### src/rtl/param_stack.sv
// -----------------------------------------------------------------------------
// param_stack
//   Parameterised LIFO stack with combinational top-of-stack read and a
//   one-cycle write. A simultaneous push and pop replaces the top entry.
//   Pushing when full or popping when empty leaves the stack untouched and
//   raises overflow / underflow.
//
// Parameters
//   WIDTH  data bits per entry (default 8)
//   DEPTH  number of entries, any integer >= 2 (default 32)
//   CW     count width, $clog2(DEPTH+1) (local)
//
// Ports
//   clk        in   clock, rising edge
//   rst        in   asynchronous, active-high reset
//   push       in   write d_in onto the stack
//   pop        in   remove the top entry
//   d_in       in   push data [WIDTH-1:0]
//   err_clr    in   synchronous clear of the error flags
//                   (only with PARAM_STACK_STICKY_ERR_EN)
//   tos        out  current top-of-stack value, zero when empty
//   count      out  number of valid entries [CW-1:0]
//   full       out  count == DEPTH
//   empty      out  count == 0
//   overflow   out  push attempted while full
//   underflow  out  pop attempted while empty
//
// Configuration
//   PARAM_STACK_STICKY_ERR_EN  undefined (default): overflow/underflow are
//                              one-cycle pulses in the cycle after the
//                              offending edge.
//                              defined: the flags stay set until rst or
//                              err_clr; a new error in the clearing cycle
//                              wins over the clear.
// -----------------------------------------------------------------------------
module param_stack #(
    parameter  int WIDTH = 8,
    parameter  int DEPTH = 32,
    localparam int CW    = $clog2(DEPTH + 1)
) (
    input  logic             clk,
    input  logic             rst,
`ifdef PARAM_STACK_STICKY_ERR_EN
    input  logic             err_clr,
`endif
    input  logic             push,
    input  logic             pop,
    input  logic [WIDTH-1:0] d_in,
    output logic [WIDTH-1:0] tos,
    output logic [CW-1:0]    count,
    output logic             full,
    output logic             empty,
    output logic             overflow,
    output logic             underflow
);

    // Address width covers indices 0..DEPTH-1 only.
    localparam int AW = (DEPTH > 1) ? $clog2(DEPTH) : 1;

    typedef enum logic [2:0] {
        OP_IDLE,
        OP_PUSH,
        OP_POP,
        OP_REPL,
        OP_OVF,
        OP_UDF
    } op_e;

    logic [WIDTH-1:0] mem_q [DEPTH];
    logic [CW-1:0]    count_q, count_d;
    logic             ovf_q, ovf_d;
    logic             udf_q, udf_d;

    op_e              op;
    logic [AW-1:0]    top_idx;
    logic [AW-1:0]    wr_idx;
    logic             wr_en;
    logic             is_full;
    logic             is_empty;

    assign is_full  = (count_q == CW'(DEPTH));
    assign is_empty = (count_q == '0);

    // top_idx is only meaningful when the stack is non-empty; the read mux
    // below masks the wrapped value seen when count_q is zero.
    assign top_idx  = AW'(count_q - CW'(1));

    // Operation decode and next state.
    // NOTE: every signal assigned in this block gets a default first, so no
    // path leaves it unassigned and no latch is inferred.
    always_comb begin
        op      = OP_IDLE;
        count_d = count_q;
        wr_en   = 1'b0;
        wr_idx  = top_idx;

        unique case ({push, pop})
            2'b10:   op = is_full  ? OP_OVF  : OP_PUSH;
            2'b01:   op = is_empty ? OP_UDF  : OP_POP;
            // Push+pop on an empty stack degrades to a plain push.
            2'b11:   op = is_empty ? OP_PUSH : OP_REPL;
            default: op = OP_IDLE;
        endcase

        unique case (op)
            OP_PUSH: begin
                wr_en   = 1'b1;
                wr_idx  = AW'(count_q);
                count_d = count_q + CW'(1);
            end
            OP_POP: begin
                count_d = count_q - CW'(1);
            end
            OP_REPL: begin
                wr_en   = 1'b1;
                wr_idx  = top_idx;
            end
            default: ;
        endcase

`ifdef PARAM_STACK_STICKY_ERR_EN
        // A new error in the same cycle as err_clr keeps the flag set.
        ovf_d = (op == OP_OVF) | (ovf_q & ~err_clr);
        udf_d = (op == OP_UDF) | (udf_q & ~err_clr);
`else
        ovf_d = (op == OP_OVF);
        udf_d = (op == OP_UDF);
`endif
    end

    // NOTE: sequential state uses non-blocking assignments so every register
    // samples pre-edge values regardless of process ordering.
    always_ff @(posedge clk or posedge rst) begin
        if (rst) begin
            count_q <= '0;
            ovf_q   <= 1'b0;
            udf_q   <= 1'b0;
        end else begin
            count_q <= count_d;
            ovf_q   <= ovf_d;
            udf_q   <= udf_d;
        end
    end

    // NOTE: storage has no reset; stale entries are unreachable because the
    // read mux only exposes indices below count_q, which reset clears.
    // Writes are suppressed while rst is high so an in-flight push is aborted.
    always_ff @(posedge clk) begin
        if (wr_en && !rst) begin
            mem_q[wr_idx] <= d_in;
        end
    end

    assign tos       = is_empty ? '0 : mem_q[top_idx];
    assign count     = count_q;
    assign full      = is_full;
    assign empty     = is_empty;
    assign overflow  = ovf_q;
    assign underflow = udf_q;

endmodule
### config.mk
export PLATFORM = ihp-sg13g2
export DESIGN_NAME = param_stack
export DESIGN_NICKNAME = d
export VERILOG_FILES = /design/src/rtl/param_stack.sv
export SDC_FILE = /design/constraint.sdc
export NUM_CORES = 1
export LEC_CHECK = 0
export ABC_CLOCK_PERIOD_IN_PS = 2200
export BUFFER_PORTS_ARGS = -buffer_cell sg13g2_buf_4
export CORE_MARGIN = 20
export CORE_UTILIZATION = 61
export CTS_CLUSTER_DIAMETER = 120
export DETAILED_ROUTE_END_ITERATION = 16
export GPL_TIMING_DRIVEN = 0
export MAX_ROUTING_LAYER = Metal4
export PLACE_DENSITY = 0.91
export SLEW_MARGIN = 30
export SYNTH_ARGS = -nofsm -noshare
export SYNTH_HDL_FRONTEND = slang
export SYNTH_SLANG_ARGS = --single-unit
export TNS_END_PERCENT = 30
### constraint.sdc
create_clock -name clk -period 2.2 [get_ports clk]
set_input_delay 0.11 -clock clk [delete_from_list [all_inputs] [get_ports clk]]
set_output_delay 0.11 -clock clk [all_outputs]
set_load 0.005 [all_outputs]
==> impl_metrics.toml, run 1 <==
[power]
power.density_nw_per_um2 = 733
ir_drop_mv = 18.5
p_leak_nw = 829

[clock_network]
ctsHoldBuffers = 0
htreeDepth = 3
clk_pin_slew_ns = 0.03
clock-root-buffer = "buf_8"
numCtsBuffers = 42
insertion_delay_ns = 0.31
clock-sinks = 264
cts.path.max_buffers = 3
cts_tree = "built"

[status]
status = "finished clean"

[floorplanning]
die_w_um = 237
num_io_pins = 30
core_area_sq_um = 37800
n_tap_cell = 0
start_util_pct = 62.3
rows = 51
dieHeight_um = 237
dieArea_sq_um = 56000

[grt]
overflow = 0
grt_usage_pct = 17.6
grt_pass1_vias = 9054
grt_pass1_wl_mm = 78.0
antenna_found_initial = 0
grt_max_degree = 9

[synth]
syn_area_sq_um = 23600
yosysWarnings = 1
ys.flop_type = "dfrbpq_1"
syn_inst = 933
ys_seq_elements = 264
synth_area_per_cell_sq_um = 25.3
synth_seq_area_share_pct = 54.9
synth_cell_types = 40

[drt]
drcViolationCount = 0
drt_iter0_drc = 766
first_pass_iters = 5
wirelength_mm = 55.5
ant_nets = 0
vias = 9290
vias_per_cell = 7.06
wl_per_cell_um = 42.2

[setup_path]
worstPathCellList = "buf_4, buf_8, buf_4, buf_4, buf_4, buf_2, buf_8, mux4_1, mux4_1, a22oi_1, inv_1, buf_4"
critical_path_class = "flop to output pin"
critPathMaxStageDelay_ns = 0.26
critPathTopFamily = "buffers and inverters"
critPathArrivalTime_ns = 2.06
required_ns = 2.09
startpoint = "count[1]"
slowest_stage = "mux4_1"
cp_common_cell = "buf_4"
crit_path_start_kind = "flop"
r2r_start = "count[0]"
path_max_fanout = 8
path_buf_inv = 9
cp-end-kind = "output pin"

[timing]
tightest_slew_ns = 0.401
fin_crit_sh_pct = 98.4
maxSlewViolCount = 0
period_minus_slack_ns = 2.17
fin_tns_setup_ns = 0
fmax_mhz = 462
setup_viol = 0
worst_slew_margin_rel_pct = 84.0
drv_fanout = 0
hold_viol = 0
finClkSkew_ns = 0.0124

[finish]
num_antenna_cells = 0
syn_to_final_growth_pct = 21.9
drive_above_1_share_pct = 13.8
nNetsFinal = 1322
design_area_sq_um = 28700

[place]
dp_hpwl_mm = 36.5
globalplace.congestion = 0.657
placed_area_sq_um = 26100
io_buffers = 20

[min_path]
hold_path.class = "primary input to flop"
hp-start = "pop"

[run]
cap_violations = 0
## through the flow
| stage | worst slack, ns | power, mW | hold slack (ns) | std cells | utilization (%) |
|---|---|---|---|---|---|
| 2_1_floorplan | 0.642 | 13.9 | 0.252 | 1188 | - |
| 3_3_place_gp | 0.231 | 15.3 | 0.307 | 1208 | 67.9 |
| 3_5_place_dp | -0.497 | 15.7 | 0.310 | 1265 | 69.0 |
| 4_1_cts | 0.00225 | 20.6 | 0.0415 | 1315 | 75.4 |
| 5_1_grt | -0.0481 | 21.6 | 0.0360 | 1315 | 75.9 |
| 6_report | 0.0344 | 21.1 | 0.0620 | 1315 | 75.9 |
## per-layer routing
metal   vias up  global-route usage, %  wire length [um]
Metal1     4151                      -                 -
Metal2     4532                   32.5             28200
Metal3      607                   17.9             21600
Metal4        0                   2.44              5720
Metal5        -                      -                 0
## timing repair
action	CTS	global route
gates resized for setup	76	24
setup endpoints to repair	10	8
setup buffers	2	0
pin swaps	6	9
## worst register-to-register path, stage by stage (launching register included)
cell      delay [ns]
dfrbpq_2        0.20
buf_16          0.08
buf_4           0.09
nor4_2          0.32
mux2_1          0.26
a21oi_1         0.16
nand2b_1        0.17
nor2_1          0.16
buf_4           0.19
mux2_1          0.20
## cell usage after synthesis, types with 2 or more instances
| library cell | number | area [sq um] |
|---|---|---|
| o21ai_1 | 28 | 254 |
| a221oi_1 | 14 | 203 |
| or3_1 | 4 | 50.8 |
| nor2b_1 | 15 | 136 |
| nand2_2 | 3 | 32.7 |
| and2_1 | 8 | 72.6 |
| nand2b_1 | 17 | 154 |
| nand3b_1 | 2 | 25.4 |
| nor2_1 | 26 | 189 |
| buf_2 | 23 | 209 |
| dfrbpq_1 | 264 | 12900 |
| a22oi_1 | 13 | 141 |
| inv_1 | 21 | 114 |
| or2_1 | 8 | 72.6 |
| buf_1 | 46 | 334 |
| a21o_1 | 2 | 25.4 |
| mux2_1 | 264 | 4790 |
| mux4_1 | 64 | 2440 |
| nand2b_2 | 3 | 43.5 |
| nand2_1 | 26 | 189 |
| nor3_2 | 3 | 49.0 |
| nand4_1 | 2 | 21.8 |
| nor3_1 | 5 | 45.4 |
| a21oi_1 | 13 | 118 |
| buf_4 | 24 | 348 |
| nand3_1 | 6 | 54.4 |
| xnor2_1 | 7 | 102 |
| buf_8 | 10 | 236 |
## final timing paths
kind                                end  slack (ns)  depth (start not counted)
max in group asynchronous      count[3]        1.99                          2
hold reg to reg             mem_q[6][0]        0.31                          1
setup / recovery                 tos[3]        0.03                         12
hold / removal                 overflow        0.06                          3
min in group asynchronous      overflow        0.18                          2
setup reg to reg           mem_q[16][3]        0.24                          9
## flip-flops by register name, indices dropped and copies added, names as in the netlist
signal     flops
mem_q        256
count          6
overflow       1
underflow      1
## cell type report
type,count,area [sq um]
Buffer,103,1330
Clock buffer,49,2030
Fill cell,1326,9120
Inverter,22,123
Multi-Input combinational cell,542,9350
Sequential cell,264,12900
Tie cell,256,1860
Timing Repair Buffer,79,1100
## kinds of logic after synthesis
group	after synthesis	share of synthesized area, %
AOI/OAI and AO/OA	72	3.27
xor gates and xnor gates	8	0.493
buffers and inverters	126	5.49
DFF	264	54.9
muxes	328	30.7
other	1	0.0308
and+or+nand+nor	134	5.18
## placed cells by master (no fill, tap or decap), types with 2 or more instances in the layout
master | Yosys | routed
dfrbpq_1 | 264 | 262
nand2_2 | 3 | 3
buf_4 | 24 | 52
mux4_1 | 64 | 64
nand3b_1 | 2 | 2
a21o_1 | 2 | 2
nor2_1 | 26 | 25
nand2b_1 | 17 | 17
nand3_1 | 6 | 6
or3_1 | 4 | 4
inv_2 | 1 | 2
buf_2 | 23 | 23
a22oi_1 | 13 | 13
buf_8 | 10 | 42
a221oi_1 | 14 | 14
or2_1 | 8 | 8
buf_1 | 46 | 70
nor2_2 | 1 | 2
o21ai_1 | 28 | 28
dfrbpq_2 | 0 | 2
mux2_1 | 264 | 264
nand4_1 | 2 | 2
inv_1 | 21 | 20
nand2_1 | 26 | 26
tiehi | 1 | 256
buf_16 | 1 | 44
nor2b_1 | 15 | 15
a21oi_2 | 1 | 2
xnor2_1 | 7 | 7
and2_1 | 8 | 8
a21oi_1 | 13 | 12
nand2b_2 | 3 | 3
nor3_2 | 3 | 3
nor3_1 | 5 | 5
## power by group
group / total (mW) / switching (mW) / internal [mW]
registers: 9.98 / 0.808 / 9.17
clock network: 4.42 / 1.49 / 2.93
logic: 6.67 / 2.86 / 3.81
No activity file was read; power rests on OpenSTA's default activity.
==> run 2: changes to the inputs <==
- MAX_ROUTING_LAYER: Metal4 -> unset
==> run 2 against run 1 <==
  * Routed wire length is 0.19% higher
  * Core utilization stayed put
  * Via count is 0.91% higher
  * Critical endpoint unchanged
==> impl_metrics.toml, run 2 (synthesis results as in run 1) <==
[timing]
fin_tns_setup_ns = 0
fin_ws_ns = 0.0591
drv_fanout = 0
worst_slew_margin_rel_pct = 84.2
fin_crit_sh_pct = 97.3
tightest_slew_ns = 0.396
setup_viol = 0
finClkSkew_ns = 0.00888
fmax_mhz = 467
period_minus_slack_ns = 2.14
hold_viol = 0
rsz0062_at_grt = "yes"
maxSlewViolCount = 0

[drt]
drt_iter0_drc = 887
vias_per_cell = 7.13
metal3_length_mm = 21.6
first_pass_iters = 5
metal4_length_mm = 5.96
drt-metal2-wl_mm = 28.0
vias = 9375
ant_nets = 0
wirelength_mm = 55.6
drcViolationCount = 0
wl_per_cell_um = 42.3
topRoutingLayerUsed = "Metal5"

[clock_network]
clk_pin_slew_ns = 0.03
ctsHoldBuffers = 0
numCtsBuffers = 42
cts.path.max_buffers = 3
cts_tree = "built"
htreeDepth = 3
insertion_delay_ns = 0.31
clock-root-buffer = "buf_8"
clock-sinks = 264

[finish]
final_util_pct = 75.9
design_area_sq_um = 28700
nNetsFinal = 1322
regArea_sq_um = 12900
multi_input_area_sq_um = 9350
syn_to_final_growth_pct = 21.9
largest_register_ff_count = 256
fillerInstances = 1326
final_cell_mix = "264 x mux2_1, 262 x dfrbpq_1, 256 x tiehi, 70 x buf_1, 64 x mux4_1"
final_common_cell = "mux2_1"
drive_above_1_share_pct = 13.8
num_antenna_cells = 0
top_register = "mem_q"

[setup_path]
cp-end-kind = "output pin"
required_ns = 2.09
critPathArrivalTime_ns = 2.03
path_max_fanout = 8
crit_path_start_kind = "flop"
critical_path_class = "flop to output pin"

[status]
status = "finished clean"

[floorplanning]
start_util_pct = 62.3
num_io_pins = 30
core_area_sq_um = 37800
dieHeight_um = 237
die_w_um = 237
rows = 51
n_tap_cell = 0
dieArea_sq_um = 56000

[place]
globalplace.congestion = 0.530
dp_hpwl_mm = 36.5
io_buffers = 20
place_ws_ns = -0.497
placed_area_sq_um = 26100

[power]
ir_drop_mv = 18.5
power.density_nw_per_um2 = 733
p_total_mw = 21.1
p_leak_nw = 829

[grt]
grt_max_degree = 9
grt_pass1_wl_mm = 77.8
grt_usage_pct = 12.7
antenna_found_initial = 0
overflow = 0
grt_pass1_vias = 8996

[run]
cap_violations = 0

[min_path]
hold_path.class = "primary input to flop"
run 2: layout make-up:
cell class                 count  area share (%)
buffer                       103            4.64
clock buffer                  49            7.06
inverter                      22           0.430
multi-input combinational    542            32.5
sequential                   264            45.0
tie                          256            6.47
timing repair buffer          79            3.82
run 2: routing by layer:
metal	vias up	global-route usage (%)
Metal4	11	2.30
Metal3	629	17.7
Metal2	4579	32.8
Metal1	4156	-
Metal5	-	0
run 2: critical path, stage by stage (launching register included):
cell      delay (ns)
dfrbpq_1        0.18
buf_4           0.11
buf_8           0.08
buf_4           0.12
buf_4           0.13
buf_4           0.13
buf_2           0.15
buf_8           0.13
mux4_1          0.16
mux4_1          0.24
a22oi_1         0.14
inv_1           0.07
buf_4           0.08
run 2: power breakdown:
| part | total (mW) | switching (mW) | internal [mW] |
|---|---|---|---|
| clock | 4.42 | 1.49 | 2.93 |
| sequential | 9.99 | 0.813 | 9.17 |
| combinational | 6.66 | 2.84 | 3.81 |
run 2: metrics by stage:
step	hold slack, ns	instances
final	0.0649	1315
after global routing	0.0504	1315
after CTS	0.0415	1315
after detailed placement	0.310	1265
after global placement	0.307	1208
after floorplan	0.252	1188
run 2: what timing repair did:
| action | CTS | global route |
|---|---|---|
| gates cloned | 0 | 0 |
| pin swaps | 6 | 9 |
| hold endpoints to repair | 0 | 0 |
| setup buffers | 2 | 0 |
| resized for setup | 76 | 24 |
| setup endpoints to repair | 10 | 8 |
run 2: path summary, 6_finish.rpt:
| kind | endpoint | start | cells after the start | slack [ns] |
|---|---|---|---|---|
| max | tos[3] | count[1] | 12 | 0.06 |
| min | overflow | pop | 3 | 0.06 |
| max reg2reg | mem_q[16][3] | count[1] | 11 | 0.22 |
| min reg2reg | mem_q[6][0] | mem_q[6][0] | 1 | 0.31 |
| max in group asynchronous | count[3] | rst | 2 | 1.99 |
| min in group asynchronous | overflow | rst | 2 | 0.18 |
==> run 3: changes to the inputs <==
- RECOVER_POWER: unset -> 25
==> run 3 against run 2 <==
  * Critical path depth is 1 lower
  * First-iteration DRC count is 4.5% lower
  * Highest routed layer unchanged
  * Combinational power barely moved
  * Critical path type unchanged
==> impl_metrics.toml, run 3 (synthesis results as in run 1) <==
[finish]
syn_to_final_growth_pct = 21.8
nNetsFinal = 1322
final_common_cell = "mux2_1"
num_antenna_cells = 0
top_register = "mem_q"
largest_register_ff_count = 256
final_cell_mix = "264 x mux2_1, 262 x dfrbpq_1, 256 x tiehi, 70 x buf_1, 64 x mux4_1"
drive_above_1_share_pct = 13.2
fillerInstances = 1327
final_util_pct = 75.9

[power]
p_leak_nw = 828
power_report.internal_total_mw = 15.9
ir_drop_mv = 18.5
p_clk_share_pct = 21.0
p_switching_mw = 5.14
pwr-share-seq_pct = 47.4
swShare_pct = 24.4
combPwrFrac_pct = 31.6
power.density_nw_per_um2 = 733
p_total_mw = 21.1

[place]
dp_hpwl_mm = 36.5
globalplace.congestion = 0.530
place_ws_ns = -0.497
io_buffers = 20

[floorplanning]
core_area_sq_um = 37800
start_util_pct = 62.3
die_w_um = 237
num_io_pins = 30
dieHeight_um = 237
n_tap_cell = 0
dieArea_sq_um = 56000
rows = 51

[clock_network]
clk_pin_slew_ns = 0.03
cts.path.max_buffers = 3
insertion_delay_ns = 0.31
htreeDepth = 3
cts_tree = "built"
clock-root-buffer = "buf_8"
clock-sinks = 264
numCtsBuffers = 42

[setup_path]
path_max_fanout = 8
ff2ff_path_depth = 11
slowest_stage = "mux4_1"
critPathMaxStageDelay_ns = 0.28
cp-end-kind = "output pin"
critPathArrivalTime_ns = 2.04
critical_path_class = "flop to output pin"
startpoint = "count[0]"
regToRegEndpoint = "mem_q[16][3]"
critPathTopFamily = "buffers and inverters"
cp_common_cell = "buf_4"
required_ns = 2.09
r2r_start = "count[1]"
worstPathCellList = "buf_16, buf_4, buf_2, buf_8, buf_2, buf_4, mux4_1, mux4_1, a22oi_1, inv_1, buf_4"
crit_path_start_kind = "flop"
r2r_slack_ns = 0.26
path_buf_inv = 8

[drt]
vias = 9347
wirelength_mm = 55.6
drcViolationCount = 0
ant_nets = 0
first_pass_iters = 5
drt_iter0_drc = 847
vias_per_cell = 7.11
wl_per_cell_um = 42.3

[timing]
drv_fanout = 0
holdWs_ns = 0.0676
fin_tns_setup_ns = 0
setup_viol = 0
finClkSkew_ns = 0.00965
rsz0062_at_grt = "yes"
hold_viol = 0
maxSlewViolCount = 0
period_minus_slack_ns = 2.15
fin_ws_ns = 0.0543
worst_slew_margin_rel_pct = 85.3
fmax_mhz = 466
tightest_slew_ns = 0.368
fin_crit_sh_pct = 97.5

[status]
status = "finished clean"

[grt]
grt_pass1_wl_mm = 77.8
grt_pass1_vias = 8996
grt_usage_pct = 12.7
overflow = 0
antenna_found_initial = 0
grt_max_degree = 9

[min_path]
hold_path.class = "primary input to flop"
whs_path_depth = 2
min_to = "mem_q[15][1]"
hp-start = "d_in[1]"

[run]
cap_violations = 0
## run 3: cell count changes in the layout (fill, tap and decap cells not counted), sizes merged
cell,delta
dlygate4sd2,+7
buf,-7
## run 3: timing repair
action | CTS | global route
hold buffers | 0 | 0
endpoints found under the hold margin | 0 | 0
gates resized for setup | 76 | 24
setup endpoints to repair | 10 | 8
setup buffers | 2 | 0
pin swaps | 6 | 9
## run 3: final cells by class
type | instances | area [sq um] | area share, %
Sequential cell | 264 | 12900 | 45.0
Multi-Input combinational cell | 542 | 9340 | 32.5
Clock buffer | 49 | 2030 | 7.06
Tie cell | 256 | 1860 | 6.47
Buffer | 103 | 1330 | 4.64
Timing Repair Buffer | 79 | 1100 | 3.82
Inverter | 22 | 123 | 0.430
## run 3: power groups by stage
stage	Sequential, mW	Clock (mW)	Combinational, mW
final	9.98	4.43	6.65
after global routing	10.1	4.57	6.95
after CTS	9.91	4.38	6.26
after detailed placement	9.91	0	5.83
after global placement	9.81	0	5.48
after floorplan	9.62	0	4.23
## run 3: worst register-to-register path, stage by stage, from the launching register on
cell and delay [ns]:
dfrbpq_1 0.18, buf_4 0.09, buf_8 0.08, buf_4 0.10, inv_2 0.07, buf_1 0.24, nand4_1 0.15, a21oi_1 0.17
nand2b_1 0.18, nor2_1 0.16, buf_4 0.20, mux2_1 0.20
## run 3: stage by stage
step                instances  area (sq um)
global route             1315         28700
floorplan                1188         25400
detailed placement       1265         26100
global placement         1208         25700
CTS                      1315         28500
finish                   1315         28700
## run 3: routing by layer
layer	up-vias	GRT usage, %	wire (um)
Metal2	4557	32.8	28000
Metal1	4152	-	-
Metal3	624	17.7	21500
Metal5	-	0	53
Metal4	14	2.30	6020
## run 3: worst max path at each step
stage / slack [ns] / cells after the start / endpoint
6_report: 0.05 / 11 / tos[3]
3_5_place_dp: -0.50 / 13 / tos[0]
5_1_grt: -0.05 / 12 / tos[3]
3_3_place_gp: 0.23 / 9 / tos[3]
2_1_floorplan: 0.64 / 8 / mem_q[18][7]
4_1_cts: 0.002 / 12 / tos[3]
